**src/rtl/wb_drain_queue_pkg.sv**
```systemverilog
// Shared types for the writeback drain queue: register-write entry and r0 helper.
package wb_pkg;
   localparam int REG_ADDR_W = 5;
   localparam int DATA_W     = 32;

   typedef struct packed {
      logic [REG_ADDR_W-1:0] addr;
      logic [DATA_W-1:0]     data;
   } wb_entry_t;

   function automatic logic is_r0(input logic [REG_ADDR_W-1:0] addr);
      return addr == '0;
   endfunction
endpackage

```
**src/rtl/wb_drain_queue_if.sv**
```systemverilog
// Execute-result, regfile-write and hazard-lookup bundle around wb_drain_queue.
interface wb_drain_queue_if #(
   parameter int DEPTH = 8,
   parameter int CNT_W = $clog2(DEPTH) + 1
);
   import wb_pkg::*;
   logic                  res_valid_0, res_valid_1, res_ready;
   logic [REG_ADDR_W-1:0] res_addr_0, res_addr_1;
   logic [DATA_W-1:0]     res_data_0, res_data_1;
   logic                  wb_stall;
   logic                  we_1, we_2;
   logic [REG_ADDR_W-1:0] writeaddr_1, writeaddr_2;
   logic [DATA_W-1:0]     writedata_1, writedata_2;
   logic [REG_ADDR_W-1:0] pend_addr_0, pend_addr_1;
   logic                  pend_hit_0, pend_hit_1;
   logic [CNT_W-1:0]      count;

   modport master (
      output res_valid_0, res_addr_0, res_data_0, res_valid_1, res_addr_1, res_data_1,
      output wb_stall, pend_addr_0, pend_addr_1,
      input  res_ready, we_1, writeaddr_1, writedata_1, we_2, writeaddr_2, writedata_2,
      input  pend_hit_0, pend_hit_1, count
   );
   modport slave (
      input  res_valid_0, res_addr_0, res_data_0, res_valid_1, res_addr_1, res_data_1,
      input  wb_stall, pend_addr_0, pend_addr_1,
      output res_ready, we_1, writeaddr_1, writedata_1, we_2, writeaddr_2, writedata_2,
      output pend_hit_0, pend_hit_1, count
   );
endinterface

```
**src/rtl/wb_drain_queue_fifo_2w2r.sv**
```systemverilog
// Circular buffer with 0..2 pushes and 0..2 pops per cycle; exposes the two head
// entries, the whole storage array and a live-entry mask for hazard lookup.
module wb_fifo_2w2r
   import wb_pkg::*;
#(
   parameter int DEPTH = 8,
   parameter int CNT_W = $clog2(DEPTH) + 1
) (
   input  logic                   clk,
   input  logic                   rst,
   input  logic [1:0]             push_n,
   input  wb_entry_t              push0,
   input  wb_entry_t              push1,
   input  logic [1:0]             pop_n,
   output wb_entry_t              head0,
   output wb_entry_t              head1,
   output logic [CNT_W-1:0]       count,
   output logic [DEPTH-1:0]       live,
   output wb_entry_t [DEPTH-1:0]  ents
);
   localparam int PTR_W = $clog2(DEPTH);

   wb_entry_t        mem [DEPTH];
   logic [PTR_W-1:0] head_q, tail_q;
   logic [CNT_W-1:0] count_q;
   logic [PTR_W-1:0] head_p1, tail_p1;

   assign head_p1 = head_q + PTR_W'(1);
   assign tail_p1 = tail_q + PTR_W'(1);

   // Storage is not reset; only the live window is ever observed.
   always_ff @(posedge clk) begin
      if (push_n != 2'd0) mem[tail_q]  <= push0;
      if (push_n == 2'd2) mem[tail_p1] <= push1;
   end

   always_ff @(posedge clk or negedge rst) begin
      if (!rst) begin
         head_q  <= '0;
         tail_q  <= '0;
         count_q <= '0;
      end else begin
         head_q  <= head_q + PTR_W'(pop_n);
         tail_q  <= tail_q + PTR_W'(push_n);
         count_q <= count_q + CNT_W'(push_n) - CNT_W'(pop_n);
      end
   end

   assign head0 = mem[head_q];
   assign head1 = mem[head_p1];
   assign count = count_q;

   always_comb begin
      live = '0;
      ents = '0;
      for (int i = 0; i < DEPTH; i++) begin
         ents[i] = mem[i];
         live[i] = {1'b0, PTR_W'(PTR_W'(i) - head_q)} < count_q;
      end
   end
endmodule

```
**src/rtl/wb_drain_queue.sv**
```systemverilog
// In-order dual-lane writeback queue draining two regfile writes per cycle.
// Optional zero-latency bypass when the queue is (nearly) empty: WB_DRAIN_BYPASS_EN.
module wb_drain_queue
   import wb_pkg::*;
#(
   parameter int DEPTH = 8,
   parameter int CNT_W = $clog2(DEPTH) + 1
) (
   input  logic            clk,
   input  logic            rst,
   wb_drain_queue_if.slave bus
);
   localparam int NUM_LANES = 2;

   wb_entry_t             head0, head1, first, lane1;
   wb_entry_t             push0, push1, wr1, wr2;
   wb_entry_t [DEPTH-1:0] ents;
   logic [DEPTH-1:0]      live;
   logic [CNT_W-1:0]      cnt;
   logic [1:0]            push_n, pop_n, n_acc;
   logic                  ready, acc0, acc1, we1, we2;

   // Credit only the registered occupancy, never this cycle's drain.
   assign ready = rst && (cnt <= CNT_W'(DEPTH - 2));
   assign acc0  = ready && bus.res_valid_0 && !is_r0(bus.res_addr_0);
   assign acc1  = ready && bus.res_valid_1 && !is_r0(bus.res_addr_1);
   assign n_acc = {1'b0, acc0} + {1'b0, acc1};
   assign lane1 = '{addr: bus.res_addr_1, data: bus.res_data_1};
   assign first = acc0 ? wb_entry_t'{addr: bus.res_addr_0, data: bus.res_data_0} : lane1;

   always_comb begin
      push_n = n_acc;
      push0  = first;
      push1  = lane1;
      pop_n  = 2'd0;
      we1    = 1'b0;
      we2    = 1'b0;
      wr1    = head0;
      wr2    = head1;
      if (!bus.wb_stall) begin
         if (cnt >= CNT_W'(2)) begin
            we1   = 1'b1;
            we2   = 1'b1;
            pop_n = 2'd2;
         end else if (cnt == CNT_W'(1)) begin
            we1   = 1'b1;
            pop_n = 2'd1;
         end
      end
`ifdef WB_DRAIN_BYPASS_EN
      if (!bus.wb_stall && cnt == '0) begin
         push_n = 2'd0;
         we1    = n_acc != 2'd0;
         wr1    = first;
         we2    = n_acc == 2'd2;
         wr2    = lane1;
      end else if (!bus.wb_stall && cnt == CNT_W'(1) && n_acc != 2'd0) begin
         // Oldest incoming lane rides port 2 behind the head; any second lane queues.
         we2    = 1'b1;
         wr2    = first;
         push_n = n_acc - 2'd1;
         push0  = lane1;
      end
`endif
   end

   wb_fifo_2w2r #(.DEPTH(DEPTH), .CNT_W(CNT_W)) u_fifo (
      .clk    (clk),
      .rst    (rst),
      .push_n (push_n),
      .push0  (push0),
      .push1  (push1),
      .pop_n  (pop_n),
      .head0  (head0),
      .head1  (head1),
      .count  (cnt),
      .live   (live),
      .ents   (ents)
   );

   assign bus.res_ready   = ready;
   assign bus.count       = cnt;
   assign bus.we_1        = rst && we1;
   assign bus.we_2        = rst && we2;
   assign bus.writeaddr_1 = bus.we_1 ? wr1.addr : '0;
   assign bus.writedata_1 = bus.we_1 ? wr1.data : '0;
   assign bus.writeaddr_2 = bus.we_2 ? wr2.addr : '0;
   assign bus.writedata_2 = bus.we_2 ? wr2.data : '0;

   logic [NUM_LANES-1:0][REG_ADDR_W-1:0] pend_addr;
   logic [NUM_LANES-1:0]                 pend_hit;
   assign pend_addr = {bus.pend_addr_1, bus.pend_addr_0};

   for (genvar l = 0; l < NUM_LANES; l++) begin : g_hz
      logic [DEPTH-1:0] match;
      always_comb begin
         match = '0;
         for (int e = 0; e < DEPTH; e++)
            match[e] = live[e] && (ents[e].addr == pend_addr[l]);
      end
      assign pend_hit[l] = rst && !is_r0(pend_addr[l]) && (|match);
   end

   assign bus.pend_hit_0 = pend_hit[0];
   assign bus.pend_hit_1 = pend_hit[1];
endmodule

```
**src/flat_wrapper.sv**
```systemverilog
// flat-port wrapper written by rule: the top's interface ports become plain ports
module wb_drain_queue_flat import wb_pkg::*;
#(
   parameter int DEPTH = 8,
   parameter int CNT_W = $clog2(DEPTH) + 1
)
  (clk, rst, bus_res_valid_0, bus_res_addr_0, bus_res_data_0, bus_res_valid_1, bus_res_addr_1, bus_res_data_1, bus_wb_stall, bus_pend_addr_0, bus_pend_addr_1, bus_res_ready, bus_we_1, bus_writeaddr_1, bus_writedata_1, bus_we_2, bus_writeaddr_2, bus_writedata_2, bus_pend_hit_0, bus_pend_hit_1, bus_count);
  wb_drain_queue_if #(.DEPTH(DEPTH), .CNT_W(CNT_W)) bus_i ();
  input  logic clk;
  input  logic rst;
  input wire logic [$bits(bus_i.res_valid_0)-1:0] bus_res_valid_0;
  input wire logic [$bits(bus_i.res_addr_0)-1:0] bus_res_addr_0;
  input wire logic [$bits(bus_i.res_data_0)-1:0] bus_res_data_0;
  input wire logic [$bits(bus_i.res_valid_1)-1:0] bus_res_valid_1;
  input wire logic [$bits(bus_i.res_addr_1)-1:0] bus_res_addr_1;
  input wire logic [$bits(bus_i.res_data_1)-1:0] bus_res_data_1;
  input wire logic [$bits(bus_i.wb_stall)-1:0] bus_wb_stall;
  input wire logic [$bits(bus_i.pend_addr_0)-1:0] bus_pend_addr_0;
  input wire logic [$bits(bus_i.pend_addr_1)-1:0] bus_pend_addr_1;
  output wire logic [$bits(bus_i.res_ready)-1:0] bus_res_ready;
  output wire logic [$bits(bus_i.we_1)-1:0] bus_we_1;
  output wire logic [$bits(bus_i.writeaddr_1)-1:0] bus_writeaddr_1;
  output wire logic [$bits(bus_i.writedata_1)-1:0] bus_writedata_1;
  output wire logic [$bits(bus_i.we_2)-1:0] bus_we_2;
  output wire logic [$bits(bus_i.writeaddr_2)-1:0] bus_writeaddr_2;
  output wire logic [$bits(bus_i.writedata_2)-1:0] bus_writedata_2;
  output wire logic [$bits(bus_i.pend_hit_0)-1:0] bus_pend_hit_0;
  output wire logic [$bits(bus_i.pend_hit_1)-1:0] bus_pend_hit_1;
  output wire logic [$bits(bus_i.count)-1:0] bus_count;
  assign bus_i.res_valid_0 = bus_res_valid_0;
  assign bus_i.res_addr_0 = bus_res_addr_0;
  assign bus_i.res_data_0 = bus_res_data_0;
  assign bus_i.res_valid_1 = bus_res_valid_1;
  assign bus_i.res_addr_1 = bus_res_addr_1;
  assign bus_i.res_data_1 = bus_res_data_1;
  assign bus_i.wb_stall = bus_wb_stall;
  assign bus_i.pend_addr_0 = bus_pend_addr_0;
  assign bus_i.pend_addr_1 = bus_pend_addr_1;
  assign bus_res_ready = bus_i.res_ready;
  assign bus_we_1 = bus_i.we_1;
  assign bus_writeaddr_1 = bus_i.writeaddr_1;
  assign bus_writedata_1 = bus_i.writedata_1;
  assign bus_we_2 = bus_i.we_2;
  assign bus_writeaddr_2 = bus_i.writeaddr_2;
  assign bus_writedata_2 = bus_i.writedata_2;
  assign bus_pend_hit_0 = bus_i.pend_hit_0;
  assign bus_pend_hit_1 = bus_i.pend_hit_1;
  assign bus_count = bus_i.count;
  wb_drain_queue #(.DEPTH(DEPTH), .CNT_W(CNT_W)) u_core (.clk(clk), .rst(rst), .bus(bus_i));
endmodule
```
**config.mk**
```make
export PLATFORM = asap7
export DESIGN_NAME = wb_drain_queue_flat
export DESIGN_NICKNAME = d
export VERILOG_FILES = /design/src/rtl/wb_drain_queue_pkg.sv /design/src/rtl/wb_drain_queue_if.sv /design/src/rtl/wb_drain_queue_fifo_2w2r.sv /design/src/rtl/wb_drain_queue.sv /design/src/flat_wrapper.sv
export SDC_FILE = /design/constraint.sdc
export NUM_CORES = 1
export LEC_CHECK = 0
export ABC_AREA = 1
export ABC_CLOCK_PERIOD_IN_PS = 1020
export BUFFER_PORTS_ARGS = -buffer_cell BUFx2_ASAP7_75t_R
export CAP_MARGIN = 10
export CORE_MARGIN = 1
export CORE_UTILIZATION = 30
export CORNER = TC
export CTS_BUF_LIST = BUFx4_ASAP7_75t_R BUFx8_ASAP7_75t_R
export DETAILED_ROUTE_END_ITERATION = 16
export GPL_TIMING_DRIVEN = 1
export HOLD_SLACK_MARGIN = 5.0
export PLACE_DENSITY = 0.51
export REMOVE_ABC_BUFFERS = 1
export SYNTH_ARGS = -nofsm -noshare
export SYNTH_HDL_FRONTEND = slang
export SYNTH_HIERARCHICAL = 1
export SYNTH_MINIMUM_KEEP_SIZE = 0
export SYNTH_SLANG_ARGS = --single-unit
```
**constraint.sdc**
```tcl
# times in ps, capacitances in fF
create_clock -name clk -period 1020 [get_ports clk]
set_input_delay 204 -clock clk [delete_from_list [all_inputs] [get_ports clk]]
set_output_delay 204 -clock clk [all_outputs]
set_load 2 [all_outputs]
```
==> After elaboration in Yosys (flattened, before gate mapping) <==
Memory sizes are Yosys's and may differ from the RTL's.
Cells that the tools add are included.
{ "op_classes": {"order_cmp": 10, "n_mux": 17, "n_reduce_logical": 38, "eq_ne": 18, "add_sub_neg": 15} }
{ "ops": {"columns": ["operator", "n"], "rows": [
  ["== test 5 bit", 16],
  ["2-to-1 mux 32 bit", 2],
  ["2-to-1 mux 37 bit", 1],
  ["less-than comparator 3 x 4 -> 1 bit", 8],
  ["logical AND 1 bit", 27],
  ["zero test 5 bit", 4],
  ["OR reduction 8 bit", 2],
  ["subtractor 3 bit, first input constant", 4],
  ["2-to-1 mux 1 bit", 10],
  ["2-to-1 mux 5 bit", 2],
  ["adder 3 x 1 -> 3 bit, second input constant", 2],
  ["adder 3 x 2 -> 3 bit", 2],
  ["subtractor 1 x 3 -> 3 bit, first input constant", 2],
  ["subtractor 2 x 3 -> 3 bit, first input constant", 2],
  ["adder 4 x 2 -> 4 bit", 1],
  ["== test 4 x 1 -> 1 bit, second input constant", 1],
  ["greater-or-equal comparator 4 x 2 -> 1 bit, second input constant", 1],
  ["less-or-equal comparator 4 x 3 -> 1 bit, second input constant", 1],
  ["zero test 1 bit", 4],
  ["2-to-1 mux 2 bit", 2],
  ["subtractor 4 x 2 -> 4 bit", 1],
  ["adder 1 x 1 -> 2 bit", 1],
  ["== test 2 bit, second input constant", 1],
  ["nonzero test 2 bit", 1]
]} }
{ "totals": {"ram_bits": 296, "ff_bits": 10, "inputBits": 89, "memories": 1, "out_inout_bits": 83, "word_cells": 102} }
{ "mem_list": {"columns": ["memory", "words", "width", "read_ports", "rd_ports_with_merged_regs", "wr", "line", "rtl"], "rows": [
  ["u_core.u_fifo.mem", 8, 37, 10, 0, 2, "wb_drain_queue_fifo_2w2r.sv:23", "wb_entry_t mem [DEPTH];"]
]} }

==> Longest topological paths before layout <==
{ "logic_depth": {"word_depth": 8, "depth_mapped": 16, "mapped_depth_nobuf": 13} }

==> Cells and area by module <==
Netlist, hierarchy kept.
{ "modules_own_cells": {"columns": ["module", "instances", "cells_per_inst", "seq_area_each_um2", "area_each_um2"], "rows": [
  ["wb_fifo_2w2r", 1, 2946, 90.104, 357.560],
  ["wb_drain_queue", 1, 380, 0.000, 40.299]
]} }

==> Least setup slack after synthesis <==
OpenSTA, ideal clock, no wires.
{ "synth_timing": {"kind": "input-to-reg", "start": "input port bus_res_addr_0[4]", "end": "register u_core.u_fifo.count_q[2], in the netlist u_core/u_fifo/count[2]", "path_stages": 10, "path_slack_ps": 436.9, "n_path_buf": 1, "required_ps": 1001.1, "arrival_time_ps": 564.2, "setup_ps": 18.9, "cell_sequence": "OR3x1 > OA21x2 > NAND2x2 > BUFx3 > NOR2x1 > INVx1 > FAx1 > INVx1 > FAx1 > XOR2x2"} }
{ "synth_via": {"elab_chain_cells": 6} }
{ "synth_lines": {"columns": ["item", "line", "rtl"], "rows": [
  ["start, declared", "flat_wrapper.sv:12", "input wire logic [$bits(bus_i.res_addr_0)-1:0] bus_res_addr_0;"],
  ["zero test 5 bit", "wb_drain_queue_pkg.sv:12", "return addr == '0;"],
  ["zero test 1 bit", "wb_drain_queue.sv:25", "assign acc0 = ready && bus.res_valid_0 && !is_r0(bus.res_addr_0);"],
  ["logical AND 1 bit", "wb_drain_queue.sv:25", null],
  ["adder 1 x 1 -> 2 bit", "wb_drain_queue.sv:27", "assign n_acc = {1'b0, acc0} + {1'b0, acc1};"],
  ["named net u_core.n_acc[1]", "wb_drain_queue.sv:20", "logic [1:0] push_n, pop_n, n_acc;"],
  ["adder 4 x 2 -> 4 bit", "wb_drain_queue_fifo_2w2r.sv:45", "count_q <= count_q + CNT_W'(push_n) - CNT_W'(pop_n);"],
  ["subtractor 4 x 2 -> 4 bit", "wb_drain_queue_fifo_2w2r.sv:45", null],
  ["end signal, assigned", "wb_drain_queue_fifo_2w2r.sv:45", null],
  ["end, declared", "wb_drain_queue_fifo_2w2r.sv:25", "logic [CNT_W-1:0] count_q;"]
]} }
The timed path passes the listed nets, and every way through them passes these cells.

==> impl_metrics.env <==
export IMPL_status="complete, no violations"
export IMPL_async_flop_share=0.0327
export IMPL_fin_skew_ps=5.83
export IMPL_m2_usage=0.232
export IMPL_r2r_worst_path_cells=11
export IMPL_clkPwrFrac=0.124
export IMPL_power_density_mw_per_mm2=6970
export IMPL_drtIter0Drc=359
export IMPL_startpoint_type="flip-flop"
export IMPL_synth_cell_types=36
export IMPL_use_m3=0.196
export IMPL_drtPass1Iterations=4
export IMPL_cts_inserted_buffers=42
export IMPL_cap_viol_max_count=0
export IMPL_grt_max_degree=150
export IMPL_regArea_um2=90.1
export IMPL_grt_pass1_wl_um=17200
export IMPL_m4_usage=0.0277
export IMPL_crit_arrival_ps=960
export IMPL_synthToLayoutAreaGrowth_pct=2.46
export IMPL_syn_area_um2=398
export IMPL_final_cell_area_um2=408
export IMPL_place_inst=3528
export IMPL_clock_sinks=306
export IMPL_n_antenna_cell=0
export IMPL_initial_core_util=0.303
export IMPL_cts_resized=0
export IMPL_wl_m4_um=1020
export IMPL_cts_htree_levels=2
export IMPL_ys_seq_elements=306
export IMPL_vias=29500
export IMPL_yosysTopAreaCellShare=0.219
export IMPL_seqPwrFrac=0.260
export IMPL_seq_area_frac_synth=0.226
export IMPL_internal_power_mw=1.50
export IMPL_wire_per_inst_um=3.41
export IMPL_die_area_mm2=0.00148
export IMPL_fillers=6277
export IMPL_switching_share=0.472
export IMPL_setup_slack_ps=139
export IMPL_dp_hpwl_um=7710
export IMPL_routed_wl_um=12300
export IMPL_reg2reg_slack_ps=139
export IMPL_drive_above_1_share=0.154
export IMPL_dieHeight_um=38.4
export IMPL_whs_ps=61.8
export IMPL_period_share=0.864
export IMPL_gr_total_overflow=0
export IMPL_m3WireLength_um=5940
export IMPL_antenna_left=0
export IMPL_setup_viol=0
export IMPL_clockBufferDepth=3
export IMPL_slew_viol_final=0
export IMPL_pwr_share_comb=0.616
export IMPL_place_area_um2=395
export IMPL_p_leak_nw=321
export IMPL_netlist_instances=3326
export IMPL_fin_cells=3603
export IMPL_finalWeightedCongestion=0.554
export IMPL_hp_start="u_core/u_fifo/mem[5][12]$_DFFE_PP_"
export IMPL_synth_area_top_cells="OAI21x1, DFFHQNx1, AO22x1"
export IMPL_viasPerCell=8.18
export IMPL_slew_headroom=0.120
export IMPL_synth_main_ff_cell="DFFHQNx1"
export IMPL_cp_data_required_time_ps=1099
export IMPL_clock_fmax_ghz=1.13
export IMPL_r2r_start="u_core/u_fifo/count[2]$_DFF_PN0_"
export IMPL_hold_violations=0
export IMPL_worst_slew_pin_slew_ps=282
export IMPL_fin_crit_ps=881
export IMPL_final_nets=3333
export IMPL_p_switching_mw=1.34
export IMPL_vdd_drop_max_mv=2.07
export IMPL_io_pins=172
export IMPL_place_ws_ps=101
export IMPL_crit_type="flip-flop to flip-flop"
export IMPL_yosysWarningCount=34
export IMPL_r2r_end="u_core/u_fifo/mem[5][28]$_DFFE_PP_"
export IMPL_cts_root_buf="BUFx8"
export IMPL_yosysTopAreaCell="OAI21x1"
export IMPL_min_to="u_core/u_fifo/mem[5][12]$_DFFE_PP_"
export IMPL_crit_path_end_kind="flip-flop"
export IMPL_core_mm2=0.00131
export IMPL_min_path_cells=3
export IMPL_hold_path_class="flip-flop to flip-flop"
export IMPL_clk_latency_ps=88
export IMPL_synth_most_common_cell="OAI21x1"
export IMPL_rsz0062_at_grt="false"
export IMPL_wirelength_m2_um=5070
export IMPL_grtUsageTotal=0.0970
export IMPL_total_power_mw=2.84
export IMPL_grt_busiest_layer="M2"
export IMPL_tritoncts="done"
export IMPL_grt_pass1_vias=25600
export IMPL_avgSynthCellArea_um2=0.120
export IMPL_die_w_um=38.4
export IMPL_rows=134
export IMPL_synth_common_cells="OAI21x1, INVx1, NOR2x1"
export IMPL_crit_start="u_core/u_fifo/count[2]$_DFF_PN0_"
export IMPL_multiInputGateArea_um2=260
export IMPL_drc=0
export IMPL_port_buffers=171
export IMPL_postCtsHoldBufs=0
export IMPL_worst_path_max_fanout=46
export IMPL_clk_pin_slew_ps=16
export IMPL_cts_setup_buffers=0
flip-flops by register name (all words and copies together), names as in the netlist:
register and count:
u_core/u_fifo/count 4, u_core/u_fifo/head_q 3, u_core/u_fifo/mem 296, u_core/u_fifo/tail_q 3
logic make-up (layout without fill, tap and decap cells):
logic type      Yosys count  in the layout  share of synthesized area
flops                   306            306                      0.226
compound gates         1284           1284                      0.383
other cells               1             10                   0.000110
fa+ha+maj                 6              6                    0.00271
simple gates            898            898                      0.231
xor+xnor                 93             93                     0.0375
buf+inv                 738            670                      0.120
placed cells by master, fill, tap and decap left out, types with 11 or more instances in the layout:
cell type,instances
BUFx4,15
XOR2x2,87
BUFx2,171
NAND3x1,165
OAI21x1,748
AO21x1,43
AOI21x1,153
BUFx8,56
AND2x2,41
NOR2x1,364
NAND2x1,254
DFFHQNx1,296
BUFx6f,13
AND3x1,40
OA21x2,40
OR3x1,11
INVx1,366
BUFx3,33
AO22x1,296
NOR2x2,11
power by group through the flow:
stage	registers (mW)	logic [mW]	clock network, mW
2_1_floorplan	0.758	1.42	0
5_1_grt	0.747	1.84	0.368
4_1_cts	0.739	1.74	0.355
3_5_place_dp	0.752	1.74	0
3_3_place_gp	0.752	1.74	0
6_report	0.740	1.75	0.351
metal layers:
| metal | share of wire | vias to the layer above |
|---|---|---|
| M4 | 0.083 | 188 |
| M1 | - | 10900 |
| M7 | 0 | - |
| M6 | 0.00024 | 0 |
| M3 | 0.48 | 1443 |
| M5 | 0.021 | 4 |
| M2 | 0.41 | 17000 |
worst max-delay path, cell delays in order, from the launching register on:
cell and delay (ps):
DFFASRHQNx1 118, INVx1 62, INVx1 32, OA211x2 68
NAND2x2 31, BUFx3 72, NOR2x1 60, NAND2x2 84
AND2x4 90, NOR2x2 141, NAND2x1 54, OAI21x1 15
worst max-delay path by stage:
stage                     cells after the start  slack, ps                                  to
after global routing                         11        105  u_core/u_fifo/mem[7][23]$_DFFE_PP_
after detailed placement                     10        101   u_core/u_fifo/mem[7][2]$_DFFE_PP_
after CTS                                    11        147   u_core/u_fifo/mem[7][0]$_DFFE_PP_
after global placement                       10        107   u_core/u_fifo/mem[5][9]$_DFFE_PP_
final                                        11        139  u_core/u_fifo/mem[5][28]$_DFFE_PP_
after floorplan                              11       -370   u_core/u_fifo/mem[2][0]$_DFFE_PP_
metrics by stage:
stage	setup TNS, ps	utilization
4_1_cts	0	0.309
3_5_place_dp	0	0.300
6_report	0	0.310
5_1_grt	0	0.310
3_3_place_gp	0	0.300
2_1_floorplan	-89192	-
area by class of cell:
class / instances / area share
multi-input cells: 2281 / 0.638
tie cells: 10 / 0.00107
clock buffers: 71 / 0.0278
inverters: 378 / 0.0412
well taps: 336 / 0.0240
repair buffers: 221 / 0.0466
flip-flops and latches: 306 / 0.221
(Power assumes the default switching activity.)
